===== src/rtl/uart_rx_sampler.sv =====
// Oversampling front end of the UART receiver: line synchroniser, edge/bit
// counters and a 3-sample majority vote taken around each bit centre.
module uart_rx_sampler #(
    parameter int FRAME_BITS = 11
) (
    input  logic       CLK,
    input  logic       RST,
    input  logic       RX_IN,
    input  logic       cnt_en,
    input  logic [5:0] Prescale,
    output logic       rx_sync,
    output logic [5:0] edge_cnt,
    output logic [3:0] bit_cnt,
    output logic       sampled_bit,
    output logic       sample_valid,
    output logic       frame_end
);

    localparam logic [3:0] LAST_BIT = 4'(FRAME_BITS - 1);

    logic       sync1_reg, sync2_reg;
    logic [5:0] p_reg, p_next;
    logic [5:0] edge_reg, edge_next;
    logic [3:0] bit_reg, bit_next;
    logic       s0_reg, s0_next;
    logic       s1_reg, s1_next;
    logic       sampled_reg, sampled_next;
    logic       valid_reg, valid_next;
    logic       fe_reg, fe_next;
    logic [5:0] half;
    logic       edge_last;
    logic       vote;

    always_ff @(posedge CLK or posedge RST) begin
        if (RST) begin
            sync1_reg <= 1'b1;
            sync2_reg <= 1'b1;
        end else begin
            sync1_reg <= RX_IN;
            sync2_reg <= sync1_reg;
        end
    end

    assign half      = {1'b0, p_reg[5:1]};
    assign edge_last = (edge_reg == p_reg - 6'd1);
    // The third sample is taken straight from the line so the vote can be
    // registered in the same edge that would have captured it.
    assign vote      = (s0_reg & s1_reg) | (s0_reg & sync2_reg) | (s1_reg & sync2_reg);

    always_comb begin
        p_next       = p_reg;
        edge_next    = 6'd0;
        bit_next     = 4'd0;
        s0_next      = s0_reg;
        s1_next      = s1_reg;
        sampled_next = sampled_reg;
        valid_next   = 1'b0;
        fe_next      = 1'b0;
        if (!cnt_en) begin
            if (Prescale == 6'd8 || Prescale == 6'd16 || Prescale == 6'd32)
                p_next = Prescale;
            else
                p_next = 6'd8;
        end else begin
            if (edge_last) begin
                edge_next = 6'd0;
                bit_next  = (bit_reg == LAST_BIT) ? 4'd0 : bit_reg + 4'd1;
                fe_next   = (bit_reg == LAST_BIT);
            end else begin
                edge_next = edge_reg + 6'd1;
                bit_next  = bit_reg;
            end
            if (edge_reg == half - 6'd1)
                s0_next = sync2_reg;
            if (edge_reg == half)
                s1_next = sync2_reg;
            if (edge_reg == half + 6'd1) begin
                sampled_next = vote;
                valid_next   = 1'b1;
            end
        end
    end

    always_ff @(posedge CLK or posedge RST) begin
        if (RST) begin
            p_reg       <= 6'd8;
            edge_reg    <= 6'd0;
            bit_reg     <= 4'd0;
            s0_reg      <= 1'b1;
            s1_reg      <= 1'b1;
            sampled_reg <= 1'b1;
            valid_reg   <= 1'b0;
            fe_reg      <= 1'b0;
        end else begin
            p_reg       <= p_next;
            edge_reg    <= edge_next;
            bit_reg     <= bit_next;
            s0_reg      <= s0_next;
            s1_reg      <= s1_next;
            sampled_reg <= sampled_next;
            valid_reg   <= valid_next;
            fe_reg      <= fe_next;
        end
    end

    assign rx_sync      = sync2_reg;
    assign edge_cnt     = edge_reg;
    assign bit_cnt      = bit_reg;
    assign sampled_bit  = sampled_reg;
    assign sample_valid = valid_reg;
    assign frame_end    = fe_reg;

endmodule


===== config.mk =====
export PLATFORM = asap7
export DESIGN_NAME = uart_rx_sampler
export DESIGN_NICKNAME = d
export VERILOG_FILES = /design/src/rtl/uart_rx_sampler.sv
export SDC_FILE = /design/constraint.sdc
export NUM_CORES = 1
export LEC_CHECK = 0
export CAP_MARGIN = 10
export CELL_PAD_IN_SITES_DETAIL_PLACEMENT = 1
export CELL_PAD_IN_SITES_GLOBAL_PLACEMENT = 2
export CORE_UTILIZATION = 44
export CORNER = BC
export CTS_CLUSTER_DIAMETER = 25
export CTS_CLUSTER_SIZE = 12
export DETAILED_ROUTE_END_ITERATION = 10
export DONT_BUFFER_PORTS = 1
export PLACE_DENSITY_LB_ADDON = 0.1
export REMOVE_ABC_BUFFERS = 1
export SLEW_MARGIN = 25
export SYNTH_ARGS = -nofsm -noshare
export SYNTH_HDL_FRONTEND = slang
export SYNTH_SLANG_ARGS = --single-unit

===== constraint.sdc =====
# times in ps, capacitances in fF
create_clock -name CLK -period 329 [get_ports CLK]
set_input_delay 16.45 -clock CLK [delete_from_list [all_inputs] [get_ports CLK]]
set_output_delay 16.45 -clock CLK [all_outputs]
set_load 2 [all_outputs]

==> results.md <==
- Final Slew Violations: 0
- Tmin final: 190 ps
- Switching Fraction: 0.350
- Number of top-level pins: 24
- Post-route antenna net violation count: 0
- Upper clock frequency limit: 5260 MHz
- Outcome: finished, final reports clean
- Worst path cell trace: AND2x2 > XOR2x2 > AND5x1 > OA21x2
- Crit Path Category: register to register
- Vias in the first global route: 1,178
- Area of the placeable core: 40.2 µm²
- Via count: 1,280
- Die H: 8.54 µm
- ANT cells: 0
- Clock tree from TritonCTS: built
- Internal power: 106 µW
- Max Cap Violations: 0
- Nets: 170
- Post-layout instance area: 21.6 µm²
- Inst Count DP: 189
- Drt wl/cell: 1.79 µm
- Nature of the critical path endpoint: register
- Pleak: 0.0111 µW
- Clock Latency Late Sink: 36 ps
- Row count: 23
- Most used cells in the layout excluding fill and tap cells: 21 x INVx1, 20 x DFFASRHQNx1, 20 x TIEHIx1
- Worst path setup slack after routing: 139 ps
- Sequential cell area fraction in the yosys report: 0.403
- Largest register FFs: 6
- Detailed Route Iter0 Violations: 8
- Largest net degree at the start of global routing: 21
- M3 capacity usage during global routing: 0.134
- 1st-pass router iterations: 4
- Power density over the cells: 7600 nW/µm²
- Startpoint type of the worst setup path: register
- Ratio of cells with drive above 1 in the final layout: 0.358
- Number of storage elements in the synthesis netlist: 20
- Period Utilization, post-route: 0.578
- Synthesized cell area: 18.8 µm²
- Area added between synthesis and finish: 14.8%
- M2 track demand over resource in global routing: 0.135
- Peak VDD IR: 1810 µV
- Residual DRC count: 0
- Count of placed standard cells in the final layout, fillers left out: 205
- Mean Syn Cell Area: 0.146 µm²
- Largest fanout on the critical path: 8
- CTS clk-pin slew, worst paths: 28 ps
- Die boundary width: 8.54 µm
- Maximum cell stage delay along the critical path: 68 ps
- Grt M4 use: 0.0230
- Hold Crit Depth: 2
- Initial Util: 0.467
- Level count of the clock H-tree: 1
- Worst endpoint required time: 352 ps
- Via density per instance: 6.24
- Highest-delay cell along the critical path: DFFASRHQNx1
- Number of buffers added by the clock tree synthesis step: 3
- Total number of clock tree sinks: 20
- GRT Util Overall: 0.0654
- Tightest Hold Check Type: input pin to register
- Commonest non-fill, non-tap cell in the layout: INVx1
- DP Area: 20.4 µm²
- Setup_tns: 0 ps
- Synth Instances: 129
- Total power draw: 164 µW
- Total half-perimeter wirelength after legalization and detailed placement: 271 µm
- Sw Pwr: 57.5 µW
- Overflow left after global routing: 0
- Warnings from Yosys: 1
- Unrepaired setup endpoints after global routing: false
- Number of failing setup endpoints in the final timing report: 0
- Proportion of power drawn by flip-flops and latches: 0.495
- Actual transition at the worst max-transition pin: 136 ps
- Fraction of power consumed by the clock network: 0.275
- Combinational share of power: 0.230
- Number of cells on the worst reg-to-reg path: 4
- Signal arrival time at the worst endpoint: 213 ps
- Worst max-slew margin expressed relative to the limit: 0.576
- Global-route wire length before repair: 573 µm
- Total Wirelength: 367 µm
- Clk root buf: BUFx2
- DP Worst Slack: 144 ps
- Layout Skew: 3.67 ps
- Maximum root-to-sink buffer count: 2
- Routability cong.: 0.488
- Port-buffer cells: 0
- Global-route layer with the greatest usage: M2
- Hold Violations, Final: 0
- Area of the die: 72.8 µm²
- Number of instances resized during post-cts repair: 0
- Distinct cell type count of the synthesized netlist: 30
[path summary, 6_finish.rpt]
kind                                 startpoint                     end  slack (ps)
max in group asynchronous                   RST    p_reg[3]$_DFFE_PP1N_         268
min in group asynchronous                   RST   edge_cnt[1]$_DFF_PP0_           8
min                                      cnt_en   edge_cnt[3]$_DFF_PP0_           4
min reg2reg                 sync1_reg$_DFF_PP1_       rx_sync$_DFF_PP1_          32
max reg2reg                p_reg[3]$_DFFE_PP1N_  bit_cnt[0]$_DFFE_PP0P_         139
max                        p_reg[3]$_DFFE_PP1N_  bit_cnt[0]$_DFFE_PP0P_         139
[routing by layer]
metal	vias up	wire (µm)	part of all wire
M1	472	-	-
M3	61	175	0.48
M2	725	136	0.37
M7	-	0	0
M5	0	21	0.057
M4	22	32	0.087
M6	0	0	0
[per-stage QoR]
step	util	hold slack [ps]
2_1_floorplan	-	6.48
3_3_place_gp	0.507	6.52
3_5_place_dp	0.507	6.54
4_1_cts	0.536	3.77
5_1_grt	0.536	2.78
6_report	0.536	4.26
[cell usage after synthesis, drive strengths merged]
| master | count | area (µm²) |
|---|---|---|
| AND2 | 5 | 0.437 |
| AND3 | 8 | 0.700 |
| AND4 | 4 | 0.408 |
| AND5 | 4 | 0.467 |
| AO21 | 1 | 0.0875 |
| AO221 | 1 | 0.160 |
| AO31 | 1 | 0.233 |
| AOI21 | 1 | 0.117 |
| BUF | 5 | 0.554 |
| DFFASRHQN | 20 | 7.58 |
| INV | 21 | 0.919 |
| MAJ | 1 | 0.131 |
| NAND2 | 5 | 0.437 |
| NOR2 | 3 | 0.262 |
| NOR3 | 1 | 0.160 |
| OA21 | 4 | 0.408 |
| OA31 | 1 | 0.219 |
| OAI21 | 2 | 0.233 |
| OAI22 | 1 | 0.146 |
| OR2 | 4 | 0.350 |
| OR3 | 6 | 0.554 |
| OR4 | 7 | 0.744 |
| OR5 | 2 | 0.233 |
| TIEHI | 1 | 0.0437 |
| XNOR2 | 16 | 2.57 |
| XOR2 | 4 | 0.642 |
[cells by family after synthesis]
kind of cell | after synthesis | share of synthesized area
compound gates | 12 | 0.0853
xor+xnor | 20 | 0.171
fa+ha+maj | 1 | 0.00698
buf+inv | 26 | 0.0784
flops | 20 | 0.403
other cells | 1 | 0.00233
simple gates | 49 | 0.253
[critical path: cells and delay by family, from the launching register on]
family | cells | cell delay [ps]
AO/OA/AOI/OAI | 1 | 17
XOR/XNOR | 1 | 30
AND/OR/NAND/NOR | 2 | 61
flip-flops | 1 | 68
[timing repair]
item	4_1_cts	5_1_grt
hold endpoints to repair	29	0
endpoints found under the setup margin	0	0
setup buffers	0	0
hold buffers	12	0
[area by class of cell]
type | count | area [µm²]
well taps | 46 | 1.34
clock inverters | 1 | 0.0729
repair buffers | 12 | 0.875
flip-flops and latches | 20 | 7.58
fillers | 287 | 18.7
tie cells | 20 | 0.875
inverters | 21 | 0.919
multi-input cells | 82 | 9.70
clock buffers | 3 | 0.219
[power by group through the flow]
stage / clock, µW / sequential, µW / combinational [µW]
after global routing: 48.4 / 81.9 / 39.6
final: 45.0 / 81.2 / 37.8
after global placement: 0 / 82.9 / 33.6
after detailed placement: 0 / 83.2 / 34.2
after floorplan: 0 / 82.1 / 31.7
after CTS: 46.0 / 81.2 / 37.9
Note: power is estimated with default switching activity, not from simulation.
